==> src/rtl/mem_xfer_ctrl.sv <==
// Copies DEPTH bytes from a registered-read source memory to a destination memory,
// passing host load accesses through to the source while idle.
module mem_xfer_ctrl #(
  parameter int DW    = 8,
  parameter int AW    = 3,
  parameter int DEPTH = 8
) (
  input  logic             clock,
  input  logic             reset,
  input  logic             start,
  input  logic [AW-1:0]    host_addr,
  input  logic             host_we,
  input  logic [DW-1:0]    host_data,
  output logic [AW-1:0]    AddrA,
  output logic             WEA,
  output logic [DW-1:0]    DataInA,
  input  logic [DW-1:0]    DOut1,
  output logic [AW-1:0]    AddrB,
  output logic             WEB,
  output logic [DW-1:0]    DataInB,
  output logic             busy,
  output logic             done,
  output logic [DW+AW-1:0] checksum
);

  typedef enum logic [1:0] {IDLE, RUN, FLUSH, DONE} state_e;

  localparam logic [AW-1:0] LAST = AW'(DEPTH - 1);

  state_e            state_q;
  logic [AW-1:0]     rd_addr_q;
  logic [AW-1:0]     wr_addr_q;
  logic              wr_pend_q;
  logic [DW+AW-1:0]  checksum_q;
  logic [DW+AW-1:0]  checksum_d;
  logic              busy_q;
  logic              done_q;

  assign checksum_d = checksum_q + (DW+AW)'(DOut1);

  // The destination write trails the source read by one cycle, covering the read latency.
  always_ff @(posedge clock or posedge reset) begin
    if (reset) begin
      state_q    <= IDLE;
      rd_addr_q  <= '0;
      wr_addr_q  <= '0;
      wr_pend_q  <= 1'b0;
      checksum_q <= '0;
      busy_q     <= 1'b0;
      done_q     <= 1'b0;
    end else begin
      done_q <= 1'b0;
      if (wr_pend_q) checksum_q <= checksum_d;
      case (state_q)
        IDLE: begin
          if (start) begin
            state_q    <= RUN;
            rd_addr_q  <= '0;
            checksum_q <= '0;
            wr_pend_q  <= 1'b0;
            busy_q     <= 1'b1;
          end
        end
        RUN: begin
          wr_addr_q <= rd_addr_q;
          wr_pend_q <= 1'b1;
          if (rd_addr_q == LAST) begin
            state_q <= FLUSH;
          end else begin
            rd_addr_q <= rd_addr_q + AW'(1);
          end
        end
        FLUSH: begin
          wr_pend_q <= 1'b0;
          state_q   <= DONE;
          done_q    <= 1'b1;
        end
        DONE: begin
          state_q <= IDLE;
          busy_q  <= 1'b0;
        end
        default: state_q <= IDLE;
      endcase
    end
  end

  // Host owns the source port only while idle; the transfer never writes the source.
  always_comb begin
    AddrA   = rd_addr_q;
    WEA     = 1'b0;
    DataInA = '0;
    if (state_q == IDLE) begin
      AddrA   = host_addr;
      WEA     = host_we;
      DataInA = host_data;
    end
  end

  assign AddrB    = wr_addr_q;
  assign WEB      = wr_pend_q;
  assign DataInB  = DOut1;
  assign busy     = busy_q;
  assign done     = done_q;
  assign checksum = checksum_q;

endmodule

==> config.mk <==
export PLATFORM = asap7
export DESIGN_NAME = mem_xfer_ctrl
export DESIGN_NICKNAME = d
export VERILOG_FILES = /design/src/rtl/mem_xfer_ctrl.sv
export SDC_FILE = /design/constraint.sdc
export NUM_CORES = 1
export LEC_CHECK = 0
export BUFFER_PORTS_ARGS = -buffer_cell BUFx4_ASAP7_75t_R
export CORE_UTILIZATION = 47
export CORNER = BC
export DETAILED_ROUTE_END_ITERATION = 7
export PLACE_DENSITY = 0.78
export SYNTH_ARGS = -nofsm -noshare
export SYNTH_HDL_FRONTEND = slang
export SYNTH_SLANG_ARGS = --single-unit
==> constraint.sdc <==
# times in ps, capacitances in fF
create_clock -name clock -period 200 [get_ports clock]
set_input_delay 20 -clock clock [delete_from_list [all_inputs] [get_ports clock]]
set_output_delay 20 -clock clock [all_outputs]
set_load 3 [all_outputs]
==> metrics.md, run 1 <==
| Metric | Value |
|---|---|
| Status | complete, but fails checks |
| Failing checks | setup timing |
| Critical path required time | 224 ps |
| Post-Synthesis Cell Area | 24.7 um2 |
| Top-area cell type share of the netlist area | 33.8% |
| Die Footprint | 85.4 um2 |
| Final worst path period share | 109% |
| Routed wl M3 | 240 um |
| WL/cell | 1.57 um |
| Relative slew slack | 56.1% |
| Final ANT Viol Nets | 0 |
| Critical Path Source Type | register |
| CP endpoint kind | register |
| Util after Layout | 66.7% |
| Routability congestion estimate | 0.528 |
| Largest net degree at the start of global routing | 23 |
| Switching share of power | 41.1% |
| Clock slew at the register clock pins of the worst setup and hold paths | 28 ps |
| Max-Cap Viols | 0 |
| H-tree lvl count | 1 |
| Total gr overflow | 0 |
| Highest clock rate | 4580 MHz |
| Total track usage | 7.48% |
| Register area | 8.34 um2 |
| Vias post-DR | 2009 |
| Hpwl dp | 406 um |
| Post-CTS sizing | 0 |
| CTS Buffer Depth | 2 |
| First-pass GRT wire length | 838 um |
| Fillers | 289 |
| Leakage | 19.2 nW |
| Clock Sinks | 22 |
| Flop pwr share | 23.6% |
| I/O pin total | 60 |
| Nets | 302 |
| Post-route setup slack | -18.5 ps |
| Max incr delay on CP | 52 ps |
| CP Max Fanout | 4 |
| # DRC | 0 |
| Root buf cell | BUFx2 |
| Top post-synthesis cells by area | DFFASRHQNx1 34%, AND3x1 6.4%, AO21x1 5.3%, BUFx2 4.7%, AND2x2 3.9% |
| Fraction of registers with async set or reset after synthesis | 100% |
| P_sw | 0.657 mW |
| Final Max Slew Viols | 0 |
| Crit path max-delay family | compound AO/OA/AOI/OAI gates |
| Crit path depth | 8 |
| Core Region | 50.4 um2 |
| Final TNS setup | -74.7 ps |
| Worst EP arrival | 242 ps |
| Multi-input logic area | 13.5 um2 |
| Synthesis-to-layout area growth | 36.3% |
| Die height | 9.24 um |
| Cell Pwr Density | 47600 nW/um2 |
| WL M4 | 68 um |
| Final setup fails | 5 |
| Die Width | 9.24 um |
| Critical-path cell list | INVx2 > NAND2x1 > FAx1 > MAJx2 > OA211x2 > OA31x2 > NAND2x1 > AND3x2 |
| CTS tree | built |
| Vias in the first global route | 1908 |
| Clock buffer count from CTS | 3 |
| WHS | 3.60 ps |
| Initial Util | 48.9% |
| Total Wirelength | 516 um |
| Vias/cell | 6.11 |
| Measured slew at the worst slew-check pin | 141 ps |
| Comb pwr share | 70.4% |
| Number of DRC markers in iteration 0 | 34 |
| Wire length on M2 | 187 um |
| Num rows | 26 |
| Warning count from the yosys run | 1 |
| Seq cells post-synth | 22 |
| Worst reg-to-reg path cell count | 8 |
| Drt pass-1 iters | 3 |
| HP Class | in2reg |
| Pint | 0.942 mW |
| Share of layout cells above drive strength 1 | 46.6% |
| Buffers & Inverters on Critical Path | 1 |
| Post-synth top cells | 22 x DFFASRHQNx1, 22 x INVx1, 18 x AND3x1 |
| Post-synth top area cell | DFFASRHQNx1 |
| Avg Synthesized Cell Area | 0.127 um2 |
| Slowest CP cell | DFFASRHQNx1 |
| Critical setup path kind | reg2reg |
| Hold depth | 2 |
| Min cycle time layout | 219 ps |
| RSZ-0062 raised after global routing | true |
| Post-synthesis sequential area ratio | 33.8% |
| Number of diodes | 0 |
| VDD IR max | 0.00762 V |
| # hold bufs at CTS | 0 |
| Ys flop type | DFFASRHQNx1 |
| CP dominant cell by count | NAND2x1 |
| Post-Synthesis Cells | 194 |
| Clk pwr share | 6.0% |
| Later-pin clock latency in the skew report | 36 ps |
| Final Hold Fails | 0 |
| Number of library cell types mapped by synthesis | 38 |
| Clk_skew | 2.69 ps |
| Port-buffer cells | 59 |
-- final cells by class --
class                   count  share of cell area (%)
multi-input cells         125                    40.3
flip-flops and latches     22                    24.8
repair buffers             75                    22.1
well taps                  52                    4.51
inverters                  29                    4.30
tie cells                  22                    2.86
clock buffers               4                    1.17
-- power by group through the flow --
| stage | registers, mW | logic, mW | clock network, mW |
|---|---|---|---|
| after floorplan | 0.366 | 0.837 | 0 |
| after global placement | 0.382 | 1.10 | 0 |
| after detailed placement | 0.384 | 1.10 | 0 |
| after CTS | 0.378 | 1.12 | 0.0977 |
| after global routing | 0.384 | 1.17 | 0.101 |
| final | 0.378 | 1.13 | 0.0958 |
-- layout by cell type (no fill, tap or decap), types with 2 or more instances in the layout --
cell,synthesis,final
AND2x2,11,11
AND3x1,18,18
AND3x2,2,2
AO21x1,15,15
AO22x1,2,2
AO32x1,2,2
AOI211x1,3,3
AOI21x1,2,2
BUFx2,16,3
BUFx3,0,16
BUFx4,0,59
DFFASRHQNx1,22,22
INVx1,22,21
INVx2,6,7
MAJx2,3,3
NAND2x1,11,11
NAND3x1,2,2
NOR2x1,7,7
NOR3x1,3,3
OA211x2,4,4
OA21x2,7,7
OAI21x1,3,3
OR2x2,2,2
OR3x1,9,9
TIEHIx1,1,22
XNOR2x1,2,2
XNOR2x2,6,6
-- worst register-to-register path, delay by kind of cell (launching register included) --
kind / cells / stage delay [ps]
buffers and inverters: 1 / 9
flip-flops: 1 / 52
AO/OA/AOI/OAI: 2 / 56
AND/OR/NAND/NOR: 3 / 46
adder cells (fa/ha/maj): 2 / 44
-- routing by layer --
layer | vias to the layer above | part of all wire (%) | GRT usage [%]
M3 | 138 | 47 | 14.4
M4 | 26 | 13 | 3.87
M7 | - | 0 | 0
M5 | 0 | 3.9 | 2.56
M6 | 0 | 0 | 0
M1 | 783 | - | -
M2 | 1062 | 36 | 15.8
-- worst paths after layout --
path	endpoint	slack (ps)	from
max	checksum[9]$_DFF_PP0_	-19	checksum[0]$_DFF_PP0_
min	state_q[0]$_DFFE_PP0P_	4	start
max reg2reg	checksum[9]$_DFF_PP0_	-19	checksum[0]$_DFF_PP0_
min reg2reg	AddrB[0]$_DFFE_PP0P_	40	AddrB[0]$_DFFE_PP0P_
max in group asynchronous	checksum[0]$_DFF_PP0_	157	reset
min in group asynchronous	checksum[9]$_DFF_PP0_	20	reset
-- stage by stage --
stage                     setup WS, ps  area (um2)  std cells  power [mW]
after floorplan                  -17.1        25.6        215        1.20
after global placement           -11.9        32.8        320        1.48
after detailed placement         -16.5        32.8        320        1.49
after CTS                        -17.9        33.3        326        1.59
after global routing             -25.3        33.6        329        1.65
final                            -18.5        33.6        329        1.60
-- registers in the layout, indices dropped and copies added, names as in the netlist --
signal / flops
done: 1
state_q: 2
busy: 1
WEB: 1
rd_addr_q: 3
checksum: 11
AddrB: 3
-- what timing repair did --
item	CTS	global route
pin swaps	6	6
endpoints found under the setup margin	5	7
setup buffers	2	3
cloned	0	0
-- logic make-up after synthesis --
family,after synthesis,synth area share (%)
adder cells (fa/ha/maj),4,2.42
AO/OA/AOI/OAI,44,20.5
other,1,0.177
buffers and inverters,46,11.1
XOR/XNOR,9,5.97
flip-flops,22,33.8
AND/OR/NAND/NOR,68,26.0
(Power assumes the default switching activity.)
==> run 2: changes to the inputs <==
--- a/config.mk
+++ b/config.mk
@@ -10,6 +10,7 @@
 export CORNER = BC
 export DETAILED_ROUTE_END_ITERATION = 7
 export PLACE_DENSITY = 0.78
+export REMOVE_ABC_BUFFERS = 1
 export SYNTH_ARGS = -nofsm -noshare
 export SYNTH_HDL_FRONTEND = slang
 export SYNTH_SLANG_ARGS = --single-unit
==> run 2 against run 1 <==
Effect of this change:
- the flow still finishes with violations (setup timing)
- clock power shrank 16%
- clock skew up 0.41 ps
- die area stayed put
- sequential cell count is the same
- power is 0.47% lower
- utilization grew 0.058 points
- sequential power about the same
- final cell count increased by 0.30%
- maximum frequency shrank 1.8%
- critical path type unchanged
- largest power group unchanged
- highest routed layer unchanged
==> metrics.md, run 2 (same netlist as run 1, synthesis figures left out) <==
| Metric | Value |
|---|---|
| # DRC | 0 (unchanged) |
| P_sw | 0.660 mW (+0.47%) |
| R2R Path Start | checksum[0]$_DFF_PP0_ |
| Initial Util | 48.9% (unchanged) |
| Total Wirelength | 514 um (-0.39%) |
| Critical Path Source Type | register |
| Die Width | 9.24 um (unchanged) |
| Worst reg-to-reg path cell count | 8 (unchanged) |
| Fillers | 295 (+2.1%) |
| I/O pin total | 60 (unchanged) |
| Later-pin clock latency in the skew report | 37 ps (about the same) |
| Nets | 303 (+0.33%) |
| Total track usage | 7.42% (-0.064 points) |
| Die height | 9.24 um (unchanged) |
| HP Class | in2reg |
| Root buf cell | BUFx2 |
| Clock buffer count from CTS | 3 (unchanged) |
| RSZ-0062 raised after global routing | true |
| Switching share of power | 41.4% (+0.39 points) |
| Critical-path cell list | INVx1 > NAND2x1 > FAx1 > MAJx2 > OA211x2 > OA31x2 > AND4x1 > AO21x2 |
| Final worst path period share | 111% (+2.0 points) |
| CP endpoint kind | register |
| Core Region | 50.4 um2 (unchanged) |
| Pint | 0.932 mW (-1.1%) |
| Tot Pwr | 1.59 mW (-0.47%) |
| CP startpoint | checksum[0]$_DFF_PP0_ |
| # hold bufs at CTS | 0 (unchanged) |
| Failing checks | setup timing |
| Flop pwr share | 23.8% (+0.2 points) |
| Status | complete, but fails checks |
| Final Max Slew Viols | 0 (unchanged) |
| Clk_skew | 3.10 ps (+0.409 ps) |
| Final Instance Area | 33.6 um2 (about the same) |
| Highest clock rate | 4490 MHz (-1.8%) |
| Drt pass-1 iters | 3 (unchanged) |
| FF-to-FF End | checksum[10]$_DFF_PP0_ |
| Number of DRC markers in iteration 0 | 61 (+79%) |
| Critical path destination | checksum[10]$_DFF_PP0_ |
| Number of diodes | 0 (unchanged) |
| Final Hold Fails | 0 (unchanged) |
| Share of layout cells above drive strength 1 | 46.4% (-0.17 points) |
| Placed cell areas | 33.0 um2 (+0.67%) |
| Critical path required time | 225 ps (about the same) |
| Clock Sinks | 22 (unchanged) |
| Largest net degree at the start of global routing | 23 (unchanged) |
| First-pass GRT wire length | 842 um (+0.48%) |
| CTS tree | built |
| Num rows | 26 (unchanged) |
| VDD IR max | 0.00793 V (+4.1%) |
| Worst EP arrival | 247 ps (+5 ps) |
| Vias/cell | 6.08 (-0.35%) |
| H-tree lvl count | 1 (unchanged) |
| Leakage | 19.2 nW (about the same) |
| Relative slew slack | 56.1% (about the same) |
| Measured slew at the worst slew-check pin | 141 ps (+0.0201 ps) |
| Flop2flop setup slack | -23 ps (-4 ps) |
| Synthesis-to-layout area growth | 36.4% (about the same) |
| Max-Cap Viols | 0 (unchanged) |
| CP Max Fanout | 4 (unchanged) |
| Clk pwr share | 5.1% (-0.9 points) |
| Vias post-DR | 2008 (-0.050%) |
| Port-buffer cells | 59 (unchanged) |
| Post-route setup slack | -22.6 ps (-4.04 ps) |
| Final setup fails | 6 (+1) |
| Max FFs per register | 11 (unchanged) |
| Total gr overflow | 0 (unchanged) |
| Critical setup path kind | reg2reg |
| Comb pwr share | 71.1% (+0.7 points) |
| Routability congestion estimate | 0.513 (-2.8%) |
| Min cycle time layout | 223 ps (+4.04 ps) |
| Cell Pwr Density | 47300 nW/um2 (-0.55%) |
| Slowest CP cell | DFFASRHQNx1 |
| Commonest non-fill, non-tap cell in the layout | BUFx4 |
| CTS Buffer Depth | 2 (unchanged) |
| Most frequent cells in the layout | 59 x BUFx4, 22 x DFFASRHQNx1, 22 x TIEHIx1, 22 x INVx1, 18 x AND3x1 |
| Clock slew at the register clock pins of the worst setup and hold paths | 31 ps (+3 ps) |
| Die Footprint | 85.4 um2 (unchanged) |
| Max incr delay on CP | 50 ps (about the same) |
| Final ANT Viol Nets | 0 (unchanged) |
| WL/cell | 1.56 um (-0.69%) |
| Hpwl dp | 402 um (-0.79%) |
| Vias in the first global route | 1887 (-1.1%) |
[run 2: cell count changes in the layout (fill, tap and decap cells not counted)]
cell,previous run,this run
BUFx6f,0,1
BUFx8,1,0
INVx1,21,22
INVx3,0,1
INVx2,7,6
[run 2: area by class of cell]
| type | instances | area (um2) | share of cell area [%] |
|---|---|---|---|
| Clock inverter | 1 | 0.0729 | 0.217 |
| Sequential cell | 22 | 8.34 | 24.8 |
| Tap cell | 52 | 1.52 | 4.51 |
| Tie cell | 22 | 0.962 | 2.86 |
| Clock buffer | 3 | 0.219 | 0.650 |
| Inverter | 29 | 1.43 | 4.25 |
| Multi-Input combinational cell | 125 | 13.5 | 40.2 |
| Timing Repair Buffer | 76 | 7.57 | 22.5 |
[run 2: power groups by stage]
stage | sequential [mW] | clock, mW | combinational (mW)
2_1_floorplan | 0.421 | 0 | 0.744
3_3_place_gp | 0.385 | 0 | 1.11
3_5_place_dp | 0.386 | 0 | 1.11
4_1_cts | 0.381 | 0.0808 | 1.13
5_1_grt | 0.387 | 0.0849 | 1.18
6_report | 0.380 | 0.0804 | 1.13
[run 2: critical path, delay by kind of cell (launching register included)]
family,cells,cell delay [ps]
AOI/OAI and AO/OA,3,64
adders and majority gates,2,46
buffers and inverters,1,14
DFF,1,50
and+or+nand+nor,2,34
[run 2: metrics by stage]
step / TNS (ps) / utilization, % / setup WS (ps) / hold slack, ps / cells
floorplan: -92.9 / - / -24.3 / 24.6 / 198
global placement: -51.1 / 65.4 / -14.0 / 40.0 / 322
detailed placement: -71.3 / 65.4 / -18.5 / 41.2 / 322
CTS: -88.1 / 66.4 / -21.4 / 1.98 / 328
global route: -141 / 66.7 / -29.3 / 1.06 / 330
finish: -95.6 / 66.7 / -22.6 / 2.74 / 330
[run 2: worst min path at each step]
stage / start / endpoint / slack, ps / cells after the start
after floorplan: start / WEB$_DFFE_PP0P_ / 25 / 2
after global placement: AddrB[0]$_DFFE_PP0P_ / AddrB[0]$_DFFE_PP0P_ / 40 / 1
after detailed placement: AddrB[0]$_DFFE_PP0P_ / AddrB[0]$_DFFE_PP0P_ / 41 / 1
after CTS: start / WEB$_DFFE_PP0P_ / 2 / 3
after global routing: start / WEB$_DFFE_PP0P_ / 1 / 3
final: start / WEB$_DFFE_PP0P_ / 3 / 3
[run 2: what timing repair did]
item / in CTS / in global routing
gates resized for setup: 0 / 0
pin swaps: 7 / 7
setup buffers: 2 / 2
endpoints found under the setup margin: 5 / 8
[run 2: per-layer routing]
metal	global-route usage, %	wire (um)	share of wire (%)	vias up
M6	0	0	0	0
M5	3.06	34	6.6	0
M1	-	-	-	784
M4	2.50	42	8.2	46
M2	15.6	181	35	1063
M3	15.0	254	49	115
M7	0	0	0	-
